==> src/rtl/alu_operand_loader.sv <==
// Byte-serial ALU front end: collects {A, B, opcode} from an RX byte stream, presents the operands
// to a combinational ALU, and returns the result as a single TX byte.
module alu_operand_loader #(
  parameter int N       = 7,
  parameter int OP_W    = 6,
  parameter int TIMEOUT = 1000
) (
  input  logic            clk,
  input  logic            rst_n,
  input  logic [7:0]      RxData,
  input  logic            RxValid,
  output logic            RxReady,
  output logic [N-1:0]    BusA,
  output logic [N-1:0]    BusB,
  output logic [OP_W-1:0] OpCode,
  input  logic [N-1:0]    AluResult,
  output logic [7:0]      TxData,
  output logic            TxValid,
  input  logic            TxReady,
  output logic            Busy,
  output logic            FrameErr
);

  localparam int            CW       = $clog2(TIMEOUT);
  localparam logic [CW-1:0] CNT_LAST = CW'(TIMEOUT - 1);

  typedef enum logic [2:0] {
    ST_GET_A  = 3'd0,
    ST_GET_B  = 3'd1,
    ST_GET_OP = 3'd2,
    ST_EXEC   = 3'd3,
    ST_SEND   = 3'd4
  } state_t;

  state_t          state_r;
  state_t          next_state_s;
  logic [CW-1:0]   cnt_r;
  logic [CW-1:0]   cnt_next_s;
  logic            rx_xfer_s;
  logic            tx_xfer_s;
  logic            abort_s;
  logic            load_a_s;
  logic            load_b_s;
  logic            load_op_s;
  logic            load_tx_s;
  logic [7:0]      result_ext_s;
  logic [N-1:0]    bus_a_r;
  logic [N-1:0]    bus_b_r;
  logic [OP_W-1:0] opcode_r;
  logic [7:0]      tx_data_r;
  logic            tx_valid_r;
  logic            rx_ready_r;
  logic            busy_r;
  logic            frame_err_r;
  logic            rx_data_unused_s;

  // Upper RxData bits beyond the operand/opcode widths are intentionally dropped.
  assign rx_data_unused_s = ^RxData;

  assign rx_xfer_s = RxValid && rx_ready_r;
  assign tx_xfer_s = tx_valid_r && TxReady;

  // Zero-extend the ALU result into a full TX byte.
  always_comb begin
    result_ext_s        = 8'h00;
    result_ext_s[N-1:0] = AluResult;
  end

  // Next-state, load strobes and inter-byte timeout counter.
  always_comb begin
    next_state_s = state_r;
    cnt_next_s   = {CW{1'b0}};
    abort_s      = 1'b0;
    load_a_s     = 1'b0;
    load_b_s     = 1'b0;
    load_op_s    = 1'b0;
    load_tx_s    = 1'b0;
    case (state_r)
      ST_GET_A: begin
        if (rx_xfer_s) begin
          load_a_s     = 1'b1;
          next_state_s = ST_GET_B;
        end else begin
          next_state_s = ST_GET_A;
        end
      end
      ST_GET_B: begin
        // An accepted byte wins over a timeout expiring in the same cycle.
        if (rx_xfer_s) begin
          load_b_s     = 1'b1;
          next_state_s = ST_GET_OP;
        end else if (cnt_r == CNT_LAST) begin
          abort_s      = 1'b1;
          next_state_s = ST_GET_A;
        end else begin
          cnt_next_s   = cnt_r + CW'(1);
          next_state_s = ST_GET_B;
        end
      end
      ST_GET_OP: begin
        if (rx_xfer_s) begin
          load_op_s    = 1'b1;
          next_state_s = ST_EXEC;
        end else if (cnt_r == CNT_LAST) begin
          abort_s      = 1'b1;
          next_state_s = ST_GET_A;
        end else begin
          cnt_next_s   = cnt_r + CW'(1);
          next_state_s = ST_GET_OP;
        end
      end
      ST_EXEC: begin
        load_tx_s    = 1'b1;
        next_state_s = ST_SEND;
      end
      ST_SEND: begin
        if (tx_xfer_s) begin
          next_state_s = ST_GET_A;
        end else begin
          next_state_s = ST_SEND;
        end
      end
      default: begin
        next_state_s = ST_GET_A;
      end
    endcase
  end

  // State register and timeout counter.
  always_ff @(posedge clk or negedge rst_n) begin
    if (!rst_n) begin
      state_r <= ST_GET_A;
      cnt_r   <= {CW{1'b0}};
    end else begin
      state_r <= next_state_s;
      cnt_r   <= cnt_next_s;
    end
  end

  // Operand/opcode registers hold their last value, including across an aborted frame.
  always_ff @(posedge clk or negedge rst_n) begin
    if (!rst_n) begin
      bus_a_r  <= {N{1'b0}};
      bus_b_r  <= {N{1'b0}};
      opcode_r <= {OP_W{1'b0}};
    end else begin
      if (load_a_s) begin
        bus_a_r <= RxData[N-1:0];
      end
      if (load_b_s) begin
        bus_b_r <= RxData[N-1:0];
      end
      if (load_op_s) begin
        opcode_r <= RxData[OP_W-1:0];
      end
    end
  end

  // Result byte is captured once in EXEC and held through SEND.
  always_ff @(posedge clk or negedge rst_n) begin
    if (!rst_n) begin
      tx_data_r <= 8'h00;
    end else if (load_tx_s) begin
      tx_data_r <= result_ext_s;
    end
  end

  // Handshake/status flags decoded from the next state so they line up with the state register.
  always_ff @(posedge clk or negedge rst_n) begin
    if (!rst_n) begin
      tx_valid_r  <= 1'b0;
      rx_ready_r  <= 1'b1;
      busy_r      <= 1'b0;
      frame_err_r <= 1'b0;
    end else begin
      tx_valid_r  <= (next_state_s == ST_SEND);
      rx_ready_r  <= (next_state_s == ST_GET_A) || (next_state_s == ST_GET_B) ||
                     (next_state_s == ST_GET_OP);
      busy_r      <= (next_state_s != ST_GET_A);
      frame_err_r <= abort_s;
    end
  end

  assign RxReady  = rx_ready_r;
  assign BusA     = bus_a_r;
  assign BusB     = bus_b_r;
  assign OpCode   = opcode_r;
  assign TxData   = tx_data_r;
  assign TxValid  = tx_valid_r;
  assign Busy     = busy_r;
  assign FrameErr = frame_err_r;

endmodule

==> config.mk <==
export PLATFORM = ihp-sg13g2
export DESIGN_NAME = alu_operand_loader
export DESIGN_NICKNAME = d
export VERILOG_FILES = /design/src/rtl/alu_operand_loader.sv
export SDC_FILE = /design/constraint.sdc
export NUM_CORES = 1
export LEC_CHECK = 0
export ABC_AREA = 1
export BUFFER_PORTS_ARGS = -buffer_cell sg13g2_buf_2
export CAP_MARGIN = 20
export CORE_MARGIN = 24
export CORE_UTILIZATION = 55
export DETAILED_ROUTE_END_ITERATION = 7
export PLACE_DENSITY = 0.85
export SYNTH_ARGS = -nofsm -noshare
export SYNTH_HDL_FRONTEND = slang
export SYNTH_SLANG_ARGS = --single-unit
==> constraint.sdc <==
create_clock -name clk -period 2.2 [get_ports clk]
set_input_delay 0.33 -clock clk [delete_from_list [all_inputs] [get_ports clk]]
set_output_delay 0.33 -clock clk [all_outputs]
set_load 0.01 [all_outputs]
==> ihp-sg13g2_excerpts/config.mk <==
# From ihp-sg13g2/config.mk (excerpt)
# The design's config.mk overrides what is set with ?=.
export DONT_USE_CELLS += \
sg13g2_lgcp_1 \
sg13g2_sighold \
sg13g2_slgcp_1 \
sg13g2_dfrbp_2
export CORE_MARGIN ?= 17.5
export PLACE_DENSITY ?= 0.65
export MIN_ROUTING_LAYER    ?= Metal2
export MAX_ROUTING_LAYER    ?= Metal5
==> ihp-sg13g2_excerpts/tech.lef <==
# From ihp-sg13g2/lef/sg13g2_tech.lef (excerpt)
LAYER Metal1
  TYPE ROUTING ;
  DIRECTION HORIZONTAL ;
  PITCH 0.42 ;
  WIDTH 0.16 ;
END Metal1
LAYER Metal2
  TYPE ROUTING ;
  DIRECTION VERTICAL ;
  PITCH 0.48 ;
  WIDTH 0.20 ;
END Metal2
LAYER Metal3
  TYPE ROUTING ;
  DIRECTION HORIZONTAL ;
  PITCH 0.42 ;
  WIDTH 0.20 ;
END Metal3
LAYER Metal4
  TYPE ROUTING ;
  DIRECTION VERTICAL ;
  PITCH 0.48 ;
  WIDTH 0.20 ;
END Metal4
LAYER Metal5
  TYPE ROUTING ;
  DIRECTION HORIZONTAL ;
  PITCH 0.42 ;
  WIDTH 0.20 ;
END Metal5
# From ihp-sg13g2/lef/sg13g2_stdcell.lef (excerpt)
SITE CoreSite
  CLASS CORE ;
  SIZE 0.48 BY 3.78 ;
END CoreSite
==> ihp-sg13g2_excerpts/setRC.tcl <==
# From ihp-sg13g2/setRC.tcl (excerpt)
# kohm/um and pF/um, for estimates until the routed wires are extracted.
set_layer_rc -layer Metal2 -resistance 2.53519E-03 -capacitance 1.69121E-04
set_layer_rc -layer Metal3 -resistance 1.54329E-03 -capacitance 1.82832E-04
set_layer_rc -layer Metal4 -resistance 6.31424E-04 -capacitance 1.66454E-04
set_layer_rc -layer Metal5 -resistance 6.84051E-04 -capacitance 8.57431E-05
set_wire_rc -signal -resistance 2.07259E-03 -capacitance 1.73072E-04
set_wire_rc -clock -resistance 2.48603E-03 -capacitance 1.44812E-04
==> ihp-sg13g2_excerpts/cells.lib <==
/* Excerpt of the cell library that the flow read, with its values unchanged. It holds, for a
   selection of cell families, the type with the most total area after synthesis (run 1). It also
   covers part of the worst setup path after layout (run 1). Delay tables are given for some arcs of
   that path, cut to the rows and columns near its slews and loads. Other cells, attributes and
   tables are omitted. */
/* ihp-sg13g2/lib/sg13g2_stdcell_typ_1p20V_25C.lib */
library (sg13g2_stdcell_typ_1p20V_25C) {
  delay_model : table_lookup;
  capacitive_load_unit (1,pf);
  leakage_power_unit : "1pW";
  time_unit : "1ns";
  voltage_unit : "1V";
  nom_temperature : 25;
  nom_voltage : 1.2;
  operating_conditions (sg13g2_stdcell_typ_1p20V_25C) {
    process : 1;
    temperature : 25;
    voltage : 1.2;
  }
  lu_table_template (TIMING_DELAY_7x7ds1) {
    variable_1 : input_net_transition;
    variable_2 : total_output_net_capacitance;
  }
  cell (sg13g2_buf_1) {
    area : 7.2576;
    pin (X) {
      direction : "output";
      function : "A";
      timing () {
        related_pin : "A";
        timing_sense : positive_unate;
        timing_type : combinational;
        cell_fall (TIMING_DELAY_7x7ds1) {
          index_1 ("0.0966, 0.174, 0.3294");
          index_2 ("0.0234, 0.039");
          values ( \
            "0.142136, 0.177085", \
            "0.163464, 0.198522", \
            "0.194589, 0.229552" \
          );
        }
      }
    }
    pin (A) {
      direction : "input";
      capacitance : 0.00226339;
      rise_capacitance : 0.00229273;
      fall_capacitance : 0.00223405;
    }
  }
  cell (sg13g2_dfrbpq_1) {
    area : 48.9888;
    cell_leakage_power : 510.516;
    pin (Q) {
      direction : "output";
      function : "IQ";
      timing () {
        related_pin : "CLK";
        timing_sense : non_unate;
        timing_type : rising_edge;
        cell_fall (TIMING_DELAY_7x7ds1) {
          index_1 ("0.0186, 0.0966");
          index_2 ("0.001, 0.0234, 0.039");
          values ( \
            "0.154285, 0.209118, 0.243731", \
            "0.191894, 0.246853, 0.281603" \
          );
        }
      }
    }
    pin (CLK) {
      direction : "input";
      capacitance : 0.00276968;
      rise_capacitance : 0.00296935;
      fall_capacitance : 0.00253673;
    }
    pin (D) {
      direction : "input";
      capacitance : 0.00141962;
      rise_capacitance : 0.00140953;
      fall_capacitance : 0.00142972;
    }
    pin (RESET_B) {
      direction : "input";
      capacitance : 0.00508666;
      rise_capacitance : 0.00509659;
      fall_capacitance : 0.00507838;
    }
    ff (IQ,IQN) {
      clear : "RESET_B'";
      clocked_on : "CLK";
      next_state : "D";
    }
  }
  cell (sg13g2_mux2_1) {
    area : 18.144;
    cell_leakage_power : 246.339;
    pin (X) {
      direction : "output";
      function : "(!S*A0)+(S*A1)";
    }
    pin (A0) {
      direction : "input";
      capacitance : 0.00278055;
      rise_capacitance : 0.00282301;
      fall_capacitance : 0.00273808;
    }
    pin (A1) {
      direction : "input";
      capacitance : 0.00288461;
      rise_capacitance : 0.0029269;
      fall_capacitance : 0.00284232;
    }
    pin (S) {
      direction : "input";
      capacitance : 0.00505031;
      rise_capacitance : 0.00509659;
      fall_capacitance : 0.00500403;
    }
  }
  cell (sg13g2_nand2_1) {
    area : 7.2576;
    cell_leakage_power : 81.2456;
    pin (Y) {
      direction : "output";
      function : "!(A*B)";
      timing () {
        related_pin : "A";
        timing_sense : negative_unate;
        timing_type : combinational;
        cell_fall (TIMING_DELAY_7x7ds1) {
          index_1 ("0.174, 0.3294");
          index_2 ("0.0234, 0.039");
          values ( \
            "0.201198, 0.27019", \
            "0.257155, 0.338092" \
          );
        }
      }
    }
    pin (A) {
      direction : "input";
      capacitance : 0.00288593;
      rise_capacitance : 0.00292764;
      fall_capacitance : 0.00284422;
    }
    pin (B) {
      direction : "input";
      capacitance : 0.00297812;
      rise_capacitance : 0.00309603;
      fall_capacitance : 0.0028602;
    }
  }
  cell (sg13g2_nor3_1) {
    area : 9.072;
    pin (Y) {
      direction : "output";
      function : "!(A+B+C)";
      timing () {
        related_pin : "B";
        timing_sense : negative_unate;
        timing_type : combinational;
        cell_rise (TIMING_DELAY_7x7ds1) {
          index_1 ("0.0186, 0.0966, 0.174");
          index_2 ("0.001, 0.0234, 0.039");
          values ( \
            "0.0713288, 0.270165, 0.406929", \
            "0.0964829, 0.298894, 0.436026", \
            "0.112423, 0.325133, 0.462346" \
          );
        }
      }
    }
    pin (A) {
      direction : "input";
      capacitance : 0.00301098;
      rise_capacitance : 0.00297013;
      fall_capacitance : 0.00305182;
    }
    pin (B) {
      direction : "input";
      capacitance : 0.00302226;
      rise_capacitance : 0.00301265;
      fall_capacitance : 0.00303188;
    }
    pin (C) {
      direction : "input";
      capacitance : 0.00289876;
      rise_capacitance : 0.00297618;
      fall_capacitance : 0.00282134;
    }
  }
  cell (sg13g2_nor3_2) {
    area : 16.3296;
    cell_leakage_power : 185.71;
    pin (Y) {
      direction : "output";
      function : "!(A+B+C)";
    }
    pin (A) {
      direction : "input";
      capacitance : 0.00575969;
      rise_capacitance : 0.00569391;
      fall_capacitance : 0.00582547;
    }
    pin (B) {
      direction : "input";
      capacitance : 0.0057518;
      rise_capacitance : 0.00575015;
      fall_capacitance : 0.00575344;
    }
    pin (C) {
      direction : "input";
      capacitance : 0.00557185;
      rise_capacitance : 0.00574315;
      fall_capacitance : 0.00540054;
    }
  }
  cell (sg13g2_o21ai_1) {
    area : 9.072;
    cell_leakage_power : 126.64;
    pin (Y) {
      direction : "output";
      function : "!((A1+A2)*B1)";
      timing () {
        related_pin : "A2";
        timing_sense : negative_unate;
        timing_type : combinational;
        cell_rise (TIMING_DELAY_7x7ds1) {
          index_1 ("0.0966, 0.174");
          index_2 ("0.001, 0.0234");
          values ( \
            "0.0878974, 0.251992", \
            "0.108542, 0.286795" \
          );
        }
      }
    }
    pin (A1) {
      direction : "input";
      capacitance : 0.00337155;
      rise_capacitance : 0.00346418;
      fall_capacitance : 0.00327892;
    }
    pin (A2) {
      direction : "input";
      capacitance : 0.0033406;
      rise_capacitance : 0.00352754;
      fall_capacitance : 0.00315366;
    }
    pin (B1) {
      direction : "input";
      capacitance : 0.00320963;
      rise_capacitance : 0.00329962;
      fall_capacitance : 0.00311964;
    }
  }
}
# The excerpt's cells in the synthesized netlist (run 1)
synth_cells_by_type:
  columns: ["lib_cell", "count", "area_um2"]
  rows:
  - ["dfrbpq_1", 43, 2106.5]
  - ["nand2_1", 30, 217.7]
  - ["o21ai_1", 22, 199.6]
  - ["mux2_1", 7, 127.0]
  - ["nor3_2", 7, 114.3]
  - ["nor3_1", 5, 45.4]
  - ["buf_1", 1, 7.3]
  - ["other types (15)", 56, 437.2]
  - ["total", 171, 3255.0]

# Slew, load and delay along the final worst setup path (run 1)
# Loads are pin plus wire capacitance. Wire resistance can move a delay away from a plain table lookup.
layout_path_start:
  path_type: "reg-to-reg"
  launch_clock_arrival_ns: 0.2224
layout_path_arcs:
  columns: ["lib_cell", "pins", "edge_in_out", "wire_delay_in_ns", "in_slew_ns", "load_pF", "cell_delay_ns"]
  rows:
  - ["dfrbpq_1", "CLK -> Q", "rise -> fall", 0.0000, 0.0446, 0.0305, 0.2374]
  - ["nor3_1", "B -> Y", "fall -> rise", 0.0002, 0.0990, 0.0127, 0.2029]
  - ["nand2_1", "A -> Y", "rise -> fall", 0.0001, 0.1924, 0.0366, 0.2670]
  - ["buf_1", "A -> X", "fall -> fall", 0.0009, 0.2327, 0.0343, 0.1994]
  - ["o21ai_1", "A2 -> Y", "fall -> rise", 0.0002, 0.1132, 0.0027, 0.1050]
layout_capture:
  arrival_time_ns: 1.2354
  t_required_ns: 2.2915
  path_slack_ns: 1.0561

==> results.ini, run 1 <==
[worst_setup_path]
r2r_setup_slack_ps = 1060
startpoint_type = register
criticalPathCategory = register to register
cp.required_ps = 2290
cp_data_arrival_time_ps = 1240
crit_path_end_kind = register
worst-path-max-fanout = 8

[die]
die_h_um = 125
rows = 19
io_pins = 51
dieWidth_um = 125
taps = 0
initial_core_util_pct = 59.0
dieArea_um2 = 15600
core-area_um2 = 5520

[timing]
drv_fanout = 0
setup_viol = 0
worst_pin_slew_ps = 342
fin_setup_tns_ps = 0
final_hold_viol_count = 0
finClkSkew_ps = 4.40
min_period_ps = 1140
rsz0062_at_grt = false
fin_ws_ps = 1060
maxSlewViolCount = 0
slew_headroom_pct = 86.4
finalCritPeriodShare_pct = 52.0
timing.fmax_mhz = 874

[place]
io_buffers = 48
hpwl_um = 4530
placed_area_um2 = 3720
gp_congestion = 0.547
dp_worst_setup_slack_ps = 929

[global_route]
antenna_found_initial = 0
grtUsageTotal_pct = 5.22
grt_use_metal2_pct = 12.4
grt_pass1_vias = 1350
grtUsagemetal4_pct = 0
grt_max_degree = 9
overflow = 0
busiest_layer = Metal2
grt_pass1_wl_um = 8800
grt_use_metal3_pct = 8.86

[yosys]
syn_inst = 171
synth-simple-area-share_pct = 19.4
synth_xor_area_share_pct = 0
synth_seq_cells = 43
ys_seq_area_share_pct = 64.7
synth_cell_types = 22
synth.avg_cell_area_um2 = 19.0
synth_comb_area_leader = simple AND/OR/NAND/NOR gates
yosys_warnings = 1
synth.area.mux_share_pct = 3.90
syn_nets = 190
synth-compound-area-share_pct = 6.74
syn_area_um2 = 3260

[finish]
drive_above_1_share_pct = 30.3
num_antenna_cells = 0
fillers = 250
final_nets = 254
synthToLayoutAreaGrowth_pct = 19.0
final_cell_mix = 48 x buf_2, 43 x dfrbpq_1, 30 x nand2_1
layout_commonest_cell = buf_2
finalInstanceArea_um2 = 3870

[clock_network]
cts_hold_buf = 0
ctsResizeCount = 0
ctsLongestPathBuffers = 2
path_clk_slew_ps = 40
post-cts-setup-buffer-count = 0
cts_root_buf = buf_4
cts.sinks = 43
cts_tree = done
cts_buffers = 9
htreeDepth = 3
insertion_delay_ps = 220

[power_and_ir_drop]
cellLeakagePower_nw = 126
peakVddDrop_mv = 5.54
p_per_area_nw_per_um2 = 633

[detailed_routing]
viasPerCell = 5.51
wl_per_cell_um = 23.7
antenna_left = 0
initialDrtViolationCount = 56
dr.pass1.iters = 4
route.detailed.drc = 0
dr_total_vias = 1312
routed_wl_um = 5650

[min_path]
hold_class = register to register

[job]
maxCapViolCount = 0

[status]
outcome = finished clean

==> final timing paths <==
| path | from | to | cells past startpoint |
|---|---|---|---|
| worst min register to register | cnt_r[0]$_DFF_PN0_ | cnt_r[0]$_DFF_PN0_ | 1 |
| worst min-delay path | cnt_r[0]$_DFF_PN0_ | cnt_r[0]$_DFF_PN0_ | 1 |
| worst max-delay path | state_r[2]$_DFF_PN0_ | OpCode[3]$_DFFE_PN0P_ | 4 |
| worst max register to register | state_r[2]$_DFF_PN0_ | OpCode[3]$_DFFE_PN0P_ | 4 |
| max in group asynchronous | rst_n | BusB[3]$_DFFE_PN0P_ | 3 |
| min in group asynchronous | rst_n | cnt_r[3]$_DFF_PN0_ | 1 |
==> sequential cells by signal (all words and copies together), names as in the netlist <==
signal and count:
TxData 7, FrameErr 1, Busy 1, OpCode 6, RxReady 1, BusA 7
cnt_r 10, state_r 3, BusB 7
==> kinds of logic after synthesis <==
family,after synthesis
AO/OA/AOI/OAI,24
buffers and inverters,26
flip-flops,43
multiplexers,7
other,1
AND/OR/NAND/NOR,70
==> cells in the mapped netlist <==
| library cell | number | share of area [%] |
|---|---|---|
| a21oi_1 | 1 | 0.28 |
| a22oi_1 | 1 | 0.33 |
| and2_1 | 1 | 0.28 |
| and3_1 | 1 | 0.39 |
| buf_1 | 1 | 0.22 |
| buf_2 | 2 | 0.56 |
| buf_4 | 1 | 0.45 |
| dfrbpq_1 | 43 | 65 |
| inv_1 | 20 | 3.3 |
| inv_2 | 2 | 0.45 |
| mux2_1 | 7 | 3.9 |
| nand2_1 | 30 | 6.7 |
| nand2_2 | 2 | 0.67 |
| nand2b_2 | 1 | 0.45 |
| nand3_1 | 5 | 1.4 |
| nor2_1 | 13 | 2.9 |
| nor2b_1 | 2 | 0.56 |
| nor2b_2 | 3 | 1.2 |
| nor3_1 | 5 | 1.4 |
| nor3_2 | 7 | 3.5 |
| o21ai_1 | 22 | 6.1 |
| tielo | 1 | 0.22 |
==> critical path: stages (launching register included) <==
cell and delay (ps):
dfrbpq_1 240, nor3_1 200, nand2_1 270, buf_1 200
o21ai_1 100
==> stage by stage <==
step	hold WS, ps	utilization (%)	power, W	instances
finish	286	70.2	0.00245	238
global route	264	70.2	0.00259	238
CTS	284	70.2	0.00248	238
detailed placement	276	67.4	0.00215	224
global placement	271	67.4	0.00212	224
floorplan	258	-	0.00185	171
==> per-layer routing <==
metal   vias to the layer above  wire length [um]
Metal2                      582              2870
Metal4                        0                78
Metal3                       16              2700
Metal1                      714                 -
Metal5                        -                 0
==> report_power, final <==
| group | total [W] | switching (W) | internal, W |
|---|---|---|---|
| Combinational | 0.000590 | 0.000328 | 0.000262 |
| Clock | 0.000324 | 0.000167 | 0.000157 |
| Sequential | 0.00154 | 0.0000951 | 0.00144 |
==> area by class of cell <==
| type | count | area [um2] | area share (%) |
|---|---|---|---|
| flip-flops and latches | 43 | 2110 | 54.4 |
| multi-input cells | 101 | 978 | 25.2 |
| repair buffers | 57 | 501 | 12.9 |
| clock buffers | 9 | 131 | 3.37 |
| inverters | 22 | 123 | 3.19 |
| clock inverters | 5 | 27.2 | 0.703 |
| tie cells | 1 | 7.26 | 0.187 |
No activity file was read; power rests on OpenSTA's default activity.
==> run 2: changes to the inputs <==
--- a/config.mk
+++ b/config.mk
@@ -9,9 +9,9 @@
 export BUFFER_PORTS_ARGS = -buffer_cell sg13g2_buf_2
 export CAP_MARGIN = 20
 export CORE_MARGIN = 24
-export CORE_UTILIZATION = 55
+export CORE_UTILIZATION = 47
 export DETAILED_ROUTE_END_ITERATION = 7
-export PLACE_DENSITY = 0.85
+export PLACE_DENSITY = 0.77
 export SYNTH_ARGS = -nofsm -noshare
 export SYNTH_HDL_FRONTEND = slang
 export SYNTH_SLANG_ARGS = --single-unit
==> constraint.sdc (replaced) <==
create_clock -name clk -period 1 [get_ports clk]
set_input_delay 0.15 -clock clk [delete_from_list [all_inputs] [get_ports clk]]
set_output_delay 0.15 -clock clk [all_outputs]
set_load 0.01 [all_outputs]
==> run 2 against run 1 <==
  * Combinational power is 140% higher
  * Clock skew is 1.2 ps lower
  * Wire length is 7.4% higher
  * Sequential power is 120% higher
  * Clock power is 120% higher
  * Worst hold slack worse by 170 ps
  * Non-clock buffer count is 21 higher
  * Via count is 2.7% higher
  * Fmax is 15% higher
==> results.ini, run 2 (same netlist as run 1, synthesis figures left out) <==
[status]
outcome = finished clean

[power_and_ir_drop]
p_per_area_nw_per_um2 = 1340
p_seq_share_pct = 61.5
total_power_w = 0.00551
p_clk_share_pct = 13.1
power_frac_comb_pct = 25.4
peakVddDrop_mv = 13.2
power.switching_w = 0.00132
p_int_w = 0.00419
cellLeakagePower_nw = 182
power.switching_fraction_pct = 24.0

[timing]
drv_fanout = 0
maxSlewViolCount = 0
timing.fmax_mhz = 1000
finClkSkew_ps = 3.17
worst_pin_slew_ps = 208
final_hold_viol_count = 0
finalCritPeriodShare_pct = 99.8
slew_headroom_pct = 91.7
setup_viol = 0
fin_setup_tns_ps = 0
min_period_ps = 998
rsz0062_at_grt = true

[finish]
synthToLayoutAreaGrowth_pct = 26.0
num_antenna_cells = 0
fillers = 326
top_register = cnt_r
drive_above_1_share_pct = 34.0
final_cell_mix = 51 x buf_2, 38 x dfrbpq_1, 27 x nand2_1
final_nets = 275
largest_reg_flops = 10
layout_commonest_cell = buf_2
finalNonFillerCells = 259

[worst_setup_path]
crit_path_end_kind = register
cp_num_cells = 7
reg2reg_depth = 7
crit_family = simple AND/OR/NAND/NOR gates
crit_chain = nand2_2 -> nor3_1 -> nand3_1 -> buf_1 -> nor2b_2 -> inv_2 -> nor3_2
worst-path-max-fanout = 4
cp-startpoint = cnt_r[6]$_DFF_PN0_
cp_slowest_cell = dfrbpq_2
cp.required_ps = 1110
endpoint = cnt_r[6]$_DFF_PN0_
r2r_start = cnt_r[6]$_DFF_PN0_
criticalPathCategory = register to register
cp_num_buf_inv = 2
slowest_delay_ps = 200
r2r_setup_slack_ps = 2
startpoint_type = register
cp_data_arrival_time_ps = 1110
r2r-end = cnt_r[6]$_DFF_PN0_

[detailed_routing]
dr.pass1.iters = 4
routed_wl_um = 6070
antenna_left = 0
dr_total_vias = 1347
initialDrtViolationCount = 79
viasPerCell = 5.20
route.detailed.drc = 0
wl_per_cell_um = 23.4

[clock_network]
path_clk_slew_ps = 40
cts.sinks = 43
cts_hold_buf = 0
cts_buffers = 9
ctsLongestPathBuffers = 2
cts_root_buf = buf_4
htreeDepth = 3
insertion_delay_ps = 230
cts_tree = done

[global_route]
grtUsageTotal_pct = 4.83
grt_pass1_wl_um = 8950
grt_pass1_vias = 1442
grt_max_degree = 9
antenna_found_initial = 0
overflow = 0

[die]
core-area_um2 = 6590
io_pins = 51
initial_core_util_pct = 49.4
die_h_um = 131
taps = 0
dieArea_um2 = 17200
rows = 21
dieWidth_um = 131

[place]
hpwl_um = 4730
io_buffers = 48
place_inst = 240
gp_congestion = 0.521

[min_path]
hold_class = primary input to register
holdCritStartpoint = AluResult[3]

[job]
maxCapViolCount = 0

## run 2: how the worst min path moves through the flow
| stage | endpoint | slack (ps) | depth (start not counted) |
|---|---|---|---|
| after detailed placement | BusA[0]$_DFFE_PN0P_ | 280 | 2 |
| after global placement | cnt_r[0]$_DFF_PN0_ | 270 | 1 |
| final | TxData[3]$_DFFE_PN0P_ | 110 | 2 |
| after global routing | TxData[3]$_DFFE_PN0P_ | 80 | 2 |
| after floorplan | BusA[0]$_DFFE_PN0P_ | 250 | 0 |
| after CTS | TxData[3]$_DFFE_PN0P_ | 100 | 2 |
## run 2: what timing repair did
action / CTS / global route
setup endpoints to repair: 6 / 17
pin swaps: 0 / 3
resized for setup: 2 / 8
setup buffers: 0 / 5
## run 2: stage by stage
step / util (%) / cell area, um2 / setup slack [ps] / hold WS, ps
floorplan: - / 3260 / 78.1 / 247
global placement: 58.8 / 3880 / 52.5 / 272
detailed placement: 58.8 / 3880 / 4.11 / 281
CTS: 61.4 / 4050 / 17.5 / 101
global route: 62.2 / 4100 / -63.0 / 77.3
finish: 62.2 / 4100 / 1.80 / 112
## run 2: metal layers
metal,vias to the layer above,wire [um],part of all wire [%],track usage (%)
Metal4,0,37,0.61,0
Metal5,-,0,0,0
Metal2,584,3300,54,11.6
Metal3,8,2720,45,8.10
Metal1,755,-,-,-
## run 2: layout make-up
class | instances | area (um2) | area share (%)
tie | 1 | 7.26 | 0.177
timing repair buffer | 78 | 699 | 17.0
sequential | 43 | 2120 | 51.6
multi-input combinational | 101 | 996 | 24.3
inverter | 22 | 125 | 3.05
clock inverter | 5 | 27.2 | 0.664
clock buffer | 9 | 131 | 3.19
## run 2: power by group through the flow
| stage | clock network, W | logic, W | registers, W |
|---|---|---|---|
| 4_1_cts | 0.000742 | 0.00140 | 0.00339 |
| 3_3_place_gp | 0 | 0.00136 | 0.00340 |
| 6_report | 0.000721 | 0.00140 | 0.00339 |
| 2_1_floorplan | 0 | 0.000590 | 0.00348 |
| 3_5_place_dp | 0 | 0.00140 | 0.00341 |
| 5_1_grt | 0.000825 | 0.00156 | 0.00344 |
==> run 3: changes to the inputs <==
--- a/config.mk
+++ b/config.mk
@@ -9,9 +9,9 @@
 export BUFFER_PORTS_ARGS = -buffer_cell sg13g2_buf_2
 export CAP_MARGIN = 20
 export CORE_MARGIN = 24
-export CORE_UTILIZATION = 47
+export CORE_UTILIZATION = 55
 export DETAILED_ROUTE_END_ITERATION = 7
-export PLACE_DENSITY = 0.77
+export PLACE_DENSITY = 0.85
 export SYNTH_ARGS = -nofsm -noshare
 export SYNTH_HDL_FRONTEND = slang
 export SYNTH_SLANG_ARGS = --single-unit
==> constraint.sdc (replaced) <==
create_clock -name clk -period 1.3 [get_ports clk]
set_input_delay 0.195 -clock clk [delete_from_list [all_inputs] [get_ports clk]]
set_output_delay 0.195 -clock clk [all_outputs]
set_load 0.01 [all_outputs]
==> run 3 against run 2 <==
  * Core utilization up 8.6 points
  * Worst setup slack better by 250 ps
  * Sequential power down 24%
  * Wire length down 9.3%
  * Global-route usage up 0.46 points
  * Critical endpoint is now BusB[3]$_DFFE_PN0P_
  * Critical path depth down 1
  * Cell count down 6.9%
  * Largest cell class unchanged
  * Worst hold slack better by 42 ps
  * Via count down 3.4%
  * First-iteration DRC count down 52%
  * Flip-flop and latch count unchanged
  * Fmax down 5.1%
  * Critical path type unchanged
==> results.ini, run 3 (same netlist as run 1, synthesis figures left out) <==
[worst_setup_path]
crit_path_end_kind = register
slowest_delay_ps = 200
startpoint_type = register
criticalPathCategory = register to register
cp_slowest_cell = nand2_1
r2r_start = RxReady$_DFF_PN1_
cp-startpoint = RxReady$_DFF_PN1_
worst-path-max-fanout = 8
crit_chain = inv_1 -> nand2_1 -> inv_1 -> nand2_1 -> buf_1 -> o21ai_1
cp.required_ps = 1390
cp_data_arrival_time_ps = 1140

[die]
initial_core_util_pct = 59.0
io_pins = 51
taps = 0
dieWidth_um = 125
core-area_um2 = 5520
die_h_um = 125
dieArea_um2 = 15600
rows = 19

[finish]
top_register = cnt_r
largest_reg_flops = 10
fillers = 246
layout_commonest_cell = buf_2
synthToLayoutAreaGrowth_pct = 20.0
final_nets = 257
drive_above_1_share_pct = 31.1
multi_input_area_um2 = 978
num_antenna_cells = 0
final_cell_mix = 50 x buf_2, 43 x dfrbpq_1, 30 x nand2_1
seqCellArea_um2 = 2110

[detailed_routing]
routed_wl_um = 5500
wl_metal3_um = 2620
wl_per_cell_um = 22.8
initialDrtViolationCount = 38
wl_metal2_um = 2850
antenna_left = 0
dr.pass1.iters = 3
dr_wl_metal4_um = 29
route.detailed.drc = 0
dr_total_vias = 1301
viasPerCell = 5.40

[global_route]
grt_pass1_vias = 1422
grt_max_degree = 9
grtUsageTotal_pct = 5.29
antenna_found_initial = 0
overflow = 0
grt_pass1_wl_um = 8960

[place]
hpwl_um = 4490
gp_congestion = 0.547
io_buffers = 48

[clock_network]
cts_tree = done
cts_root_buf = buf_4
ctsResizeCount = 0
cts_hold_buf = 0
path_clk_slew_ps = 40
cts_buffers = 9
cts.sinks = 43
post-cts-setup-buffer-count = 0
insertion_delay_ps = 230
htreeDepth = 3
ctsLongestPathBuffers = 2

[timing]
finalCritPeriodShare_pct = 80.9
min_period_ps = 1050
timing.fmax_mhz = 950
drv_fanout = 0
rsz0062_at_grt = false
setup_viol = 0
maxSlewViolCount = 0
fin_setup_tns_ps = 0
holdWs_ps = 155
slew_headroom_pct = 86.5
worst_pin_slew_ps = 339
finClkSkew_ps = 3.61
final_hold_viol_count = 0

[power_and_ir_drop]
cellLeakagePower_nw = 124
peakVddDrop_mv = 8.70
p_per_area_nw_per_um2 = 1060

[job]
maxCapViolCount = 0

[min_path]
holdCritStartpoint = AluResult[2]
hold_class = primary input to register

[status]
outcome = finished clean

## run 3: stage by stage
stage	power (W)	instance area, um2	worst slack [ps]	util, %	instances
finish	0.00415	3910	248	70.8	241
global route	0.00440	3910	111	70.8	241
CTS	0.00419	3910	241	70.8	241
detailed placement	0.00365	3750	212	68.0	227
global placement	0.00360	3750	233	68.0	227
floorplan	0.00313	3260	378	-	171
## run 3: worst paths after layout
check | end | slack [ps] | cells past startpoint
worst max-delay path | BusB[3]$_DFFE_PN0P_ | 250 | 6
worst min-delay path | TxData[2]$_DFFE_PN0P_ | 150 | 2
worst max register to register | BusB[3]$_DFFE_PN0P_ | 250 | 6
worst min register to register | BusB[4]$_DFFE_PN0P_ | 290 | 2
max in group asynchronous | cnt_r[2]$_DFF_PN0_ | 780 | 3
min in group asynchronous | state_r[1]$_DFF_PN0_ | 190 | 1
## run 3: report_power, final
group          internal (W)  switching, W  total [W]
sequential          0.00244      0.000153    0.00259
clock              0.000265      0.000281   0.000546
combinational      0.000458      0.000549    0.00101
## run 3: cell type report
cell class / instances / share of cell area, %
tie: 1 / 0.186
timing repair buffer: 60 / 13.7
clock buffer: 9 / 3.34
clock inverter: 5 / 0.697
sequential: 43 / 53.9
inverter: 22 / 3.16
multi-input combinational: 101 / 25.0
## run 3: per-layer routing
layer / up-vias / share of wire, % / global-route usage [%]
Metal1: 720 / - / -
Metal2: 569 / 52 / 12.4
Metal3: 12 / 48 / 9.11
Metal4: 0 / 0.53 / 0
Metal5: - / 0 / 0
## run 3: critical path, delay by kind of cell (launching register included)
kind,cells,cell delay [ps]
flip-flops,1,170
buffers and inverters,3,330
AO/OA/AOI/OAI,1,120
AND/OR/NAND/NOR,2,300
